===== src/rtl/adder_n_if.sv =====
// rtl/adder_n_if.sv - operand/result bundle for adder_n_core
interface adder_n_if #(
   parameter int WIDTH = 8
);
   logic             in_valid;
   logic [WIDTH-1:0] a;
   logic [WIDTH-1:0] b;
   logic             cin;
   logic             out_valid;
   logic [WIDTH-1:0] sum;
   logic             cout;
   logic             ovf;
   logic             zero;

   modport master (
      output in_valid, a, b, cin,
      input  out_valid, sum, cout, ovf, zero
   );

   modport slave (
      input  in_valid, a, b, cin,
      output out_valid, sum, cout, ovf, zero
   );
endinterface


===== src/rtl/adder_n_core.sv =====
// rtl/adder_n_core.sv - registered a+b+cin adder, 1 or 2 stages; ADDER_N_SAT_EN enables unsigned saturation
module adder_n_core #(
   parameter int WIDTH       = 8,
   parameter int PIPE_STAGES = 1
) (
   input  logic      clk,
   input  logic      rst,
   adder_n_if.slave  bus
);
   // Final-stage inputs: full WIDTH+1 result plus operand sign bits for ovf.
   logic             fin_valid;
   logic [WIDTH:0]   fin_res;
   logic             fin_a_msb;
   logic             fin_b_msb;

   generate
      if (PIPE_STAGES == 2) begin : g_pipe2
         localparam int LO = (WIDTH / 2 < 1) ? 1 : WIDTH / 2;

         logic             s1_valid_q, s1_valid_d;
         logic [LO-1:0]    s1_lo_q, s1_lo_d;
         logic             s1_c_q, s1_c_d;
         logic [WIDTH-1:0] s1_a_hi_q, s1_a_hi_d;
         logic [WIDTH-1:0] s1_b_hi_q, s1_b_hi_d;
         logic             s1_a_msb_q, s1_a_msb_d;
         logic             s1_b_msb_q, s1_b_msb_d;
         logic [LO:0]      lo_add;
         logic [WIDTH:0]   hi_add;

         always_comb begin
            lo_add     = {1'b0, bus.a[LO-1:0]} + {1'b0, bus.b[LO-1:0]} + {{LO{1'b0}}, bus.cin};
            s1_valid_d = bus.in_valid;
            s1_lo_d    = s1_lo_q;
            s1_c_d     = s1_c_q;
            s1_a_hi_d  = s1_a_hi_q;
            s1_b_hi_d  = s1_b_hi_q;
            s1_a_msb_d = s1_a_msb_q;
            s1_b_msb_d = s1_b_msb_q;
            if (bus.in_valid) begin
               s1_lo_d    = lo_add[LO-1:0];
               s1_c_d     = lo_add[LO];
               s1_a_hi_d  = bus.a >> LO;
               s1_b_hi_d  = bus.b >> LO;
               s1_a_msb_d = bus.a[WIDTH-1];
               s1_b_msb_d = bus.b[WIDTH-1];
            end
         end

         always_ff @(posedge clk) begin
            if (rst) begin
               s1_valid_q <= 1'b0;
               s1_lo_q    <= '0;
               s1_c_q     <= 1'b0;
               s1_a_hi_q  <= '0;
               s1_b_hi_q  <= '0;
               s1_a_msb_q <= 1'b0;
               s1_b_msb_q <= 1'b0;
            end else begin
               s1_valid_q <= s1_valid_d;
               s1_lo_q    <= s1_lo_d;
               s1_c_q     <= s1_c_d;
               s1_a_hi_q  <= s1_a_hi_d;
               s1_b_hi_q  <= s1_b_hi_d;
               s1_a_msb_q <= s1_a_msb_d;
               s1_b_msb_q <= s1_b_msb_d;
            end
         end

         // Upper halves are kept right-aligned so WIDTH=1 (empty upper half) needs no special case.
         always_comb begin
            hi_add    = {1'b0, s1_a_hi_q} + {1'b0, s1_b_hi_q} + {{WIDTH{1'b0}}, s1_c_q};
            fin_valid = s1_valid_q;
            fin_res   = (hi_add << LO) | {{(WIDTH - LO + 1){1'b0}}, s1_lo_q};
            fin_a_msb = s1_a_msb_q;
            fin_b_msb = s1_b_msb_q;
         end
      end else begin : g_pipe1
         always_comb begin
            fin_valid = bus.in_valid;
            fin_res   = {1'b0, bus.a} + {1'b0, bus.b} + {{WIDTH{1'b0}}, bus.cin};
            fin_a_msb = bus.a[WIDTH-1];
            fin_b_msb = bus.b[WIDTH-1];
         end
      end
   endgenerate

   logic             out_valid_q, out_valid_d;
   logic [WIDTH-1:0] sum_q, sum_d;
   logic             cout_q, cout_d;
   logic             ovf_q, ovf_d;
   logic             zero_q, zero_d;
   logic [WIDTH-1:0] raw_sum;
   logic [WIDTH-1:0] res_sum;

   always_comb begin
      raw_sum = fin_res[WIDTH-1:0];
`ifdef ADDER_N_SAT_EN
      res_sum = fin_res[WIDTH] ? {WIDTH{1'b1}} : raw_sum;
`else
      res_sum = raw_sum;
`endif
      out_valid_d = fin_valid;
      sum_d       = sum_q;
      cout_d      = cout_q;
      ovf_d       = ovf_q;
      zero_d      = zero_q;
      if (fin_valid) begin
         sum_d  = res_sum;
         cout_d = fin_res[WIDTH];
         ovf_d  = (fin_a_msb == fin_b_msb) && (raw_sum[WIDTH-1] != fin_a_msb);
         zero_d = (res_sum == '0);
      end
   end

   always_ff @(posedge clk) begin
      if (rst) begin
         out_valid_q <= 1'b0;
         sum_q       <= '0;
         cout_q      <= 1'b0;
         ovf_q       <= 1'b0;
         zero_q      <= 1'b0;
      end else begin
         out_valid_q <= out_valid_d;
         sum_q       <= sum_d;
         cout_q      <= cout_d;
         ovf_q       <= ovf_d;
         zero_q      <= zero_d;
      end
   end

   assign bus.out_valid = out_valid_q;
   assign bus.sum       = sum_q;
   assign bus.cout      = cout_q;
   assign bus.ovf       = ovf_q;
   assign bus.zero      = zero_q;
endmodule


===== src/flat_wrapper.sv =====
// flat-port wrapper written by rule: the top's interface ports become plain ports
module adder_n_core_flat 
#(
   parameter int WIDTH       = 8,
   parameter int PIPE_STAGES = 1
)
  (clk, rst, bus_in_valid, bus_a, bus_b, bus_cin, bus_out_valid, bus_sum, bus_cout, bus_ovf, bus_zero);
  adder_n_if #(.WIDTH(WIDTH)) bus_i ();
  input  logic clk;
  input  logic rst;
  input wire logic [$bits(bus_i.in_valid)-1:0] bus_in_valid;
  input wire logic [$bits(bus_i.a)-1:0] bus_a;
  input wire logic [$bits(bus_i.b)-1:0] bus_b;
  input wire logic [$bits(bus_i.cin)-1:0] bus_cin;
  output wire logic [$bits(bus_i.out_valid)-1:0] bus_out_valid;
  output wire logic [$bits(bus_i.sum)-1:0] bus_sum;
  output wire logic [$bits(bus_i.cout)-1:0] bus_cout;
  output wire logic [$bits(bus_i.ovf)-1:0] bus_ovf;
  output wire logic [$bits(bus_i.zero)-1:0] bus_zero;
  assign bus_i.in_valid = bus_in_valid;
  assign bus_i.a = bus_a;
  assign bus_i.b = bus_b;
  assign bus_i.cin = bus_cin;
  assign bus_out_valid = bus_i.out_valid;
  assign bus_sum = bus_i.sum;
  assign bus_cout = bus_i.cout;
  assign bus_ovf = bus_i.ovf;
  assign bus_zero = bus_i.zero;
  adder_n_core #(.WIDTH(WIDTH), .PIPE_STAGES(PIPE_STAGES)) u_core (.clk(clk), .rst(rst), .bus(bus_i));
endmodule

===== config.mk =====
export PLATFORM = asap7
export DESIGN_NAME = adder_n_core_flat
export DESIGN_NICKNAME = d
export VERILOG_FILES = /design/src/rtl/adder_n_if.sv /design/src/rtl/adder_n_core.sv /design/src/flat_wrapper.sv
export SDC_FILE = /design/constraint.sdc
export NUM_CORES = 1
export LEC_CHECK = 0
export ABC_AREA = 1
export BUFFER_PORTS_ARGS = -buffer_cell BUFx2_ASAP7_75t_R
export CAP_MARGIN = 30
export CORE_MARGIN = 1.5
export CORE_UTILIZATION = 40
export CORNER = TC
export CTS_CLUSTER_DIAMETER = 20
export DETAILED_ROUTE_END_ITERATION = 12
export SETUP_SLACK_MARGIN = 20.0
export SLEW_MARGIN = 0
export SYNTH_ARGS = -nofsm -noshare
export SYNTH_HDL_FRONTEND = slang
export SYNTH_SLANG_ARGS = --single-unit

===== constraint.sdc =====
# times in ps, capacitances in fF
create_clock -name clk -period 600 [get_ports clk]
set_input_delay 30 -clock clk [delete_from_list [all_inputs] [get_ports clk]]
set_output_delay 30 -clock clk [all_outputs]
set_load 0.5 [all_outputs]

==> results of run 1 <==
-- cell type report --
class                           count  area [µm²]  share of cell area [%]
Tap cell                           44       1.283                   7.006
Sequential cell                    12       3.499                   19.11
Multi-Input combinational cell     89       9.914                   54.14
Timing Repair Buffer               31       2.260                   12.34
Inverter                           24       1.137                   6.210
Clock buffer                        3      0.2187                   1.194
-- placed cells by master (no fill, tap or decap), drive strengths merged --
cell type	netlist	layout
XOR2	6	6
INV	24	24
AOI21	17	17
AND3	3	3
AND2	4	4
AO21	10	10
OR2	1	1
BUF	3	34
NAND2	19	19
NOR2	14	14
OAI21	6	6
NAND3	2	2
FA	2	2
XNOR2	1	1
DFFHQN	12	12
OA21	4	4
-- metrics by stage --
step	instances	hold slack, ps	instance area (µm²)	setup WS (ps)	utilization (%)
2_1_floorplan	128	39.23	14.78	329.3	-
3_3_place_gp	200	63.88	18.09	295.5	50.37
3_5_place_dp	200	64.99	18.09	293.6	50.37
4_1_cts	203	18.77	18.31	341.0	50.97
5_1_grt	203	19.19	18.31	327.3	50.97
6_report	203	19.10	18.31	341.9	50.97
-- power breakdown --
part	internal [µW]	total, µW	switching, µW	leakage [µW]
registers	26.0	27.0	0.999	0.00272
clock network	5.16	12.1	6.93	0.000205
logic	13.0	29.2	16.2	0.0102
-- state kept, by name, indices dropped and copies added, names as in the netlist --
signal                count
u_core.bus.out_valid      1
u_core.bus.cout           1
u_core.bus.sum            8
u_core.bus.ovf            1
u_core.bus.zero           1
-- cell families (layout without fill, tap and decap cells) --
logic type	Yosys count	in the layout	synth area share, %
adder cells (fa/ha/maj)	2	2	2.761
flip-flops	12	12	23.67
AND/OR/NAND/NOR	43	43	29.39
buffers and inverters	27	58	9.270
XOR/XNOR	7	7	7.988
AO/OA/AOI/OAI	37	37	26.92
-- worst register-to-register path, stage by stage (launching register included) --
cell and delay [ps]:
DFFHQNx1 58, AOI21x1 14, OA21x2 24
-- final timing paths --
| check | start | to | slack, ps | cells after the start |
|---|---|---|---|---|
| max reg2reg | u_core.bus.sum[6] | u_core.bus.sum[6] | 494 | 2 |
| max | bus_b[0] | u_core.bus.zero | 342 | 11 |
| min reg2reg | u_core.bus.sum[2] | u_core.bus.sum[2] | 66 | 2 |
| min | rst | u_core.bus.zero | 19 | 2 |
-- layer usage --
| metal | global-route usage (%) | share of wire [%] |
|---|---|---|
| M7 | 0 | 0 |
| M4 | 0.9250 | 7.6 |
| M6 | 0 | 0 |
| M5 | 2.991 | 8.8 |
| M2 | 8.360 | 41 |
| M3 | 6.798 | 42 |
==> impl_metrics.py, run 1 <==
metrics = {
    "status": {
        "status": "finished clean",
    },
    "sta": {
        "finalSetupViolCount": 0,
        "slew_violations": 0,
        "finalHoldViolCount": 0,
        "tightestPinTransition_ps": 112.4,
        "fmax_ghz": 3.874,
        "fin_skew_ps": 0,
        "tns_ps": 0,
        "rsz0062_at_grt": "no",
        "period_share_pct": 43.02,
        "slew_headroom_pct": 64.88,
        "post-route-min-period_ps": 258.1,
    },
    "detailed_routing": {
        "wl_m2_um": 97,
        "dr.first_iter.drc_count": 1,
        "dr_wl_m4_um": 18,
        "wl_um": 238,
        "routedWlPerCell_um": 1.172,
        "avgViaCountPerCell": 5.094,
        "firstDrtPassIters": 2,
        "dr_wl_m3_um": 101,
        "drc": 0,
        "postRouteAntennaNets": 0,
        "num_vias": 1034,
    },
    "synthesis": {
        "yosysTopAreaCellShare_pct": 23.67,
        "synth-main-ff-cell": "DFFHQNx1",
        "synth_cells": 128,
        "ys_seq_elements": 12,
        "yosysMostFrequentCell": "INVx1",
        "synth_area_per_cell_um2": 0.1155,
        "ys_seq_area_share_pct": 23.67,
        "synth_area_leader_cell": "DFFHQNx1",
        "ys_warn_count": 1,
        "async_reset_ff_share_pct": 0,
        "synth_commonest_cells": "INVx1, AOI21x1, NAND2x1, DFFHQNx1, NOR2x1",
        "synth_fp_nets": 150,
        "syn-cell-area_um2": 14.78,
        "synth.distinct_cells": 24,
        "synth_area_leaders": "DFFHQNx1, AOI21x1, NAND2x1",
    },
    "critical_path": {
        "path_cells": "BUFx2, FAx1, INVx2, FAx1, AND3x1, NAND2x1, AOI21x1, NAND2x1, NOR2x1, NAND3x1, AOI21x1",
        "max_stage_delay_ps": 59,
        "worst_ep_required_time_ps": 626,
        "critical_path_arrival_ps": 284,
        "worst-path-max-fanout": 3,
        "start_kind": "input port",
        "crit_type": "input port to flip-flop",
        "critPathBufInv": 2,
        "cpMaxStageDelayCell": "FAx1",
        "cp_top_family": "adder cells",
        "end_kind": "flip-flop",
    },
    "place": {
        "dp.final_hpwl_um": 220.3,
        "io_buffers": 31,
        "gp_congestion": 0.4706,
    },
    "final_layout": {
        "layout.nets": 183,
        "n_fill_cell": 234,
        "layout-drive-gt1-share_pct": 35.22,
        "num_antenna_cells": 0,
        "area_delta_synth_final_pct": 23.87,
    },
    "clock_network": {
        "cts_made_buffers": 3,
        "cts_root_buf": "BUFx2",
        "clock_latency_ps": 39,
        "h-tree-depth": 1,
        "cts_tree": "done",
        "path_clk_slew_ps": 20,
        "postCtsHoldBufs": 0,
        "clkSinkCount": 12,
        "post_cts_resized": 0,
        "postCtsSetupBuffers": 0,
        "clock_path_buffers": 2,
    },
    "power": {
        "total_power_uw": 68.25,
        "p_per_area_nw_per_um2": 3727,
        "peakVddDrop_uv": 968.9,
        "leakagePower_uw": 0.01311,
    },
    "die": {
        "fp.coreArea_um2": 35.93,
        "die_w_um": 9.079,
        "die_area_um2": 82.43,
        "ios": 32,
        "fp.dieH_um": 9.079,
        "row_count": 22,
        "start_util_pct": 41.15,
    },
    "grt": {
        "grt_pass1_vias": 1011,
        "grtUsageTotal_pct": 3.861,
        "grt-ovfl-total": 0,
        "grt_pass1_wl_um": 407,
        "grt_max_degree": 15,
    },
    "hold_path": {
        "hp-class": "input port to flip-flop",
    },
    "flow_run": {
        "maxCapViolations": 0,
    },
}
Note: power is estimated with default switching activity, not from simulation.
==> run 2: changes to the inputs <==
Settings changed: PLACE_DENSITY set to 0.67.
Clock period 600 ps to 230 ps, I/O delays scaled along.
==> run 2 against run 1 <==
  * Largest power group unchanged
  * Cell count up 6.4%
  * Total power rose to 2.9 times the previous value
  * Die area unchanged
  * Largest cell class unchanged
  * Critical endpoint unchanged
  * Design area up 8.0%
  * Clock skew unchanged
  * Critical path depth up 1
  * Sequential power rose to 2.6 times the previous value
  * Critical path type unchanged
  * Count of clock-buffer cells in the layout up 1
==> impl_metrics.py, run 2 (same netlist as run 1, synthesis figures left out) <==
metrics = {
    "grt": {
        "grt-ovfl-total": 0,
        "grt_pass1_wl_um": 422,
        "grt_pass1_vias": 1119,
        "grt_max_degree": 15,
        "grtUsageTotal_pct": 4.003,
    },
    "critical_path": {
        "startpoint": "bus_b[0]",
        "critical_path_arrival_ps": 251,
        "worst_ep_required_time_ps": 266,
        "worst-path-max-fanout": 2,
        "crit_type": "input port to flip-flop",
        "end_kind": "flip-flop",
        "start_kind": "input port",
        "rr_startpoint": "u_core.bus.sum[6]",
    },
    "sta": {
        "post-route-min-period_ps": 215.4,
        "slew_headroom_pct": 65.23,
        "period_share_pct": 93.64,
        "tightestPinTransition_ps": 111.3,
        "fmax_ghz": 4.643,
        "slew_violations": 0,
        "finalSetupViolCount": 0,
        "finalHoldViolCount": 0,
        "fin_skew_ps": 0,
        "rsz0062_at_grt": "yes",
    },
    "power": {
        "comb_power_share_pct": 43.8,
        "p_sw_share_pct": 33.78,
        "intPower_uw": 132.1,
        "leakagePower_uw": 0.01504,
        "switchingPower_uw": 67.40,
        "seqPwrFrac_pct": 35.2,
        "pwr-share-clk_pct": 21.0,
        "p_per_area_nw_per_um2": 10090,
        "peakVddDrop_uv": 2450,
    },
    "place": {
        "place_area_um2": 18.88,
        "dp.final_hpwl_um": 225.8,
        "io_buffers": 31,
        "gp_congestion": 0.4633,
    },
    "clock_network": {
        "cts_made_buffers": 3,
        "path_clk_slew_ps": 22,
        "clkSinkCount": 12,
        "clock_latency_ps": 41,
        "cts_root_buf": "BUFx2",
        "clock_path_buffers": 2,
        "h-tree-depth": 1,
        "cts_tree": "done",
    },
    "detailed_routing": {
        "avgViaCountPerCell": 5.023,
        "drc": 0,
        "wl_um": 254,
        "firstDrtPassIters": 2,
        "routedWlPerCell_um": 1.176,
        "num_vias": 1085,
        "dr.first_iter.drc_count": 2,
        "postRouteAntennaNets": 0,
    },
    "final_layout": {
        "area_delta_synth_final_pct": 33.73,
        "n_fill_cell": 216,
        "utilization_pct": 55.03,
        "final_common_cell": "BUFx2",
        "num_antenna_cells": 0,
        "largest_register_ffs": 8,
        "layout-drive-gt1-share_pct": 40.12,
        "final_cell_area_um2": 19.77,
        "layout.nets": 195,
        "final_cell_mix": "BUFx2, INVx1, AOI21x1, NAND2x1, DFFHQNx1",
    },
    "status": {
        "status": "finished clean",
    },
    "die": {
        "die_w_um": 9.079,
        "fp.dieH_um": 9.079,
        "row_count": 22,
        "die_area_um2": 82.43,
        "start_util_pct": 41.15,
        "ios": 32,
        "fp.coreArea_um2": 35.93,
    },
    "hold_path": {
        "worstHoldStart": "bus_cin",
        "hp-class": "input port to flip-flop",
    },
    "flow_run": {
        "maxCapViolations": 0,
    },
}
run 2: cell types whose count changed in the layout (fill, tap and decap cells not counted):
cell,change
BUFx4f,+2
BUFx3,+11
BUFx2,-2
BUFx12f,+1
BUFx6f,+1
run 2: final cells by class:
class | instances | area, µm² | share of cell area (%)
clock buffers | 4 | 0.3353 | 1.696
inverters | 24 | 1.137 | 5.752
multi-input cells | 89 | 9.914 | 50.15
flip-flops and latches | 12 | 3.499 | 17.70
well taps | 44 | 1.283 | 6.490
repair buffers | 43 | 3.601 | 18.22
run 2: metrics by stage:
step	worst slack [ps]	hold slack [ps]	power [µW]	std cells	TNS, ps
2_1_floorplan	-22.20	20.73	130.5	128	-32.07
3_3_place_gp	-31.70	45.19	156.8	209	-71.24
3_5_place_dp	-34.82	45.94	158.0	209	-83.32
4_1_cts	19.32	6.217	200.1	216	0
5_1_grt	5.855	4.400	207.3	216	0
6_report	14.64	3.482	199.5	216	0
run 2: worst max-delay path, cell delays in order:
cell     delay [ps]
BUFx12f          13
FAx1             30
INVx2            18
FAx1             35
BUFx3            27
XOR2x2           28
NAND2x1          16
AOI21x1          11
NAND2x1          16
NOR2x1           15
NAND3x1          17
AOI21x1          11
run 2: power groups by stage:
stage                     clock network [µW]  logic, µW  registers, µW
after floorplan                            0       58.1           72.4
after global placement                     0       84.2           72.6
after detailed placement                   0       85.2           72.8
after CTS                               42.9       86.8           70.3
after global routing                    44.6       92.3           70.5
final                                   41.9       87.4           70.3
run 2: routing by layer:
layer  wire length, µm  track usage [%]  part of all wire (%)  vias up
M5                  26            3.152                    10        0
M7                   0                0                     0        -
M4                  20            1.131                   7.9       23
M2                  92            7.895                    36      549
M6                   0                0                     0        0
M3                 114            7.549                    45       37
M1                   -                -                     -      476
run 2: final timing paths:
path                             to  slack (ps)  cells after the start
setup reg to reg  u_core.bus.sum[6]         123                      2
hold reg to reg   u_core.bus.sum[0]          66                      2
setup / recovery    u_core.bus.zero          15                     12
hold / removal    u_core.bus.sum[0]           3                      3
run 2: repair_timing:
item / 4_1_cts / 5_1_grt
setup buffers: 2 / 0
endpoints found under the hold margin: 2 / 0
hold buffers: 1 / 0
gates resized for setup: 0 / 9
pin swaps: 3 / 9
endpoints found under the setup margin: 1 / 2
==> run 3: changes to the inputs <==
Settings changed: ABC_CLOCK_PERIOD_IN_PS set to 230, CORE_MARGIN 1.5 to 2, MAX_ROUTING_LAYER set to M5.
==> run 3 against run 2 <==
  * Clock power fell by 24%
  * Count of clock-buffer cells in the layout fell by 1
  * Clock skew unchanged
  * Total power is 4.5% lower
  * Utilization up 2.8 points
  * Highest routed layer unchanged
==> impl_metrics.py, run 3 (same netlist as run 1, synthesis figures left out) <==
metrics = {
    "place": {
        "place_worst_setup_slack_ps": -35.98,
        "io_buffers": 31,
        "dp.final_hpwl_um": 229.5,
        "placed_cells": 206,
        "gp_congestion": 0.5318,
    },
    "die": {
        "row_count": 21,
        "fp.coreArea_um2": 33.99,
        "fp.dieH_um": 10.08,
        "die_area_um2": 101.6,
        "ios": 32,
        "die_w_um": 10.08,
        "start_util_pct": 43.50,
    },
    "final_layout": {
        "final_cell_count_no_fill": 212,
        "area_delta_synth_final_pct": 32.84,
        "final_cell_mix": "BUFx2, INVx1, AOI21x1, NAND2x1, DFFHQNx1",
        "largest_register_ffs": 8,
        "final_common_cell": "BUFx2",
        "num_antenna_cells": 0,
        "layout-drive-gt1-share_pct": 39.41,
        "layout.nets": 194,
        "utilization_pct": 57.79,
    },
    "detailed_routing": {
        "avgViaCountPerCell": 4.995,
        "firstDrtPassIters": 2,
        "dr_wl_m3_um": 110,
        "num_vias": 1059,
        "postRouteAntennaNets": 0,
        "routedWlPerCell_um": 1.198,
        "dr.first_iter.drc_count": 6,
        "drc": 0,
        "dr_wl_m4_um": 25,
        "wl_um": 254,
        "wl_m2_um": 95,
    },
    "critical_path": {
        "worst-path-max-fanout": 2,
        "start_kind": "input port",
        "worst_ep_required_time_ps": 263,
        "crit_type": "input port to flip-flop",
        "end_kind": "flip-flop",
        "critical_path_arrival_ps": 243,
    },
    "sta": {
        "fmax_ghz": 4.770,
        "rsz0062_at_grt": "yes",
        "slew_violations": 0,
        "final.setup.worst_slack_ps": 20.35,
        "period_share_pct": 91.15,
        "fin_skew_ps": 0,
        "finalHoldViolCount": 0,
        "hold-worst-slack_ps": 0.3184,
        "slew_headroom_pct": 64.90,
        "tightestPinTransition_ps": 112.3,
        "post-route-min-period_ps": 209.6,
        "finalSetupViolCount": 0,
    },
    "clock_network": {
        "postCtsHoldBufs": 0,
        "clkSinkCount": 12,
        "path_clk_slew_ps": 21,
        "h-tree-depth": 1,
        "cts_made_buffers": 3,
        "cts_tree": "done",
        "clock_latency_ps": 40,
        "cts_root_buf": "BUFx2",
        "clock_path_buffers": 2,
    },
    "grt": {
        "grt-ovfl-total": 0,
        "grt_pass1_vias": 1034,
        "grt_pass1_wl_um": 433,
        "grt_max_degree": 15,
        "grtUsageTotal_pct": 4.294,
    },
    "status": {
        "status": "finished clean",
    },
    "power": {
        "leakagePower_uw": 0.01505,
        "total_power_uw": 190.6,
        "peakVddDrop_uv": 2316,
        "p_per_area_nw_per_um2": 9704,
    },
    "hold_path": {
        "hp-class": "input port to flip-flop",
    },
    "flow_run": {
        "maxCapViolations": 0,
    },
}
## run 3: final timing paths
check                                        from  cells after the start                 to  slack [ps]
worst max-delay path                      bus_cin                     11    u_core.bus.zero          20
worst min-delay path                          rst                      2    u_core.bus.cout         0.3
worst max register to register  u_core.bus.sum[6]                      2  u_core.bus.sum[6]         120
worst min register to register  u_core.bus.sum[7]                      2  u_core.bus.sum[7]          66
## run 3: critical path, cell delays in order
cell and delay (ps):
BUFx12f 13, FAx1 31, INVx2 17, FAx1 61
AND3x1 28, NAND2x1 15, AOI21x1 11, NAND2x1 14
NOR2x1 13, NAND3x1 15, AOI21x1 12
## run 3: per-stage QoR
step	setup TNS, ps	cell area (µm²)
2_1_floorplan	-32.07	14.78
3_3_place_gp	-71.70	18.74
3_5_place_dp	-85.86	18.74
4_1_cts	0	19.44
5_1_grt	0	19.64
6_report	0	19.64
## run 3: what timing repair did
action,CTS,global route
setup buffers,2,1
setup endpoints to repair,1,2
pin swaps,9,7
resized for setup,9,1
## run 3: cell type report
cell class                 count  area [µm²]
timing repair buffer          42       3.645
tap                           42       1.225
clock buffer                   3      0.2187
sequential                    12       3.499
fill                         188       14.35
multi-input combinational     89       9.914
inverter                      24       1.137
## run 3: routing by layer
metal,global-route usage [%],part of all wire (%),vias up
M3,5.940,43,47
M6,-,0,0
M4,1.408,9.8,19
M5,2.648,9.1,0
M1,-,-,474
M7,-,0,-
M2,6.338,37,519
## run 3: power breakdown
part / switching, µW / total (µW) / internal, µW
registers: 2.70 / 70.4 / 67.7
logic: 44.0 / 88.3 / 44.3
clock network: 18.4 / 31.9 / 13.5
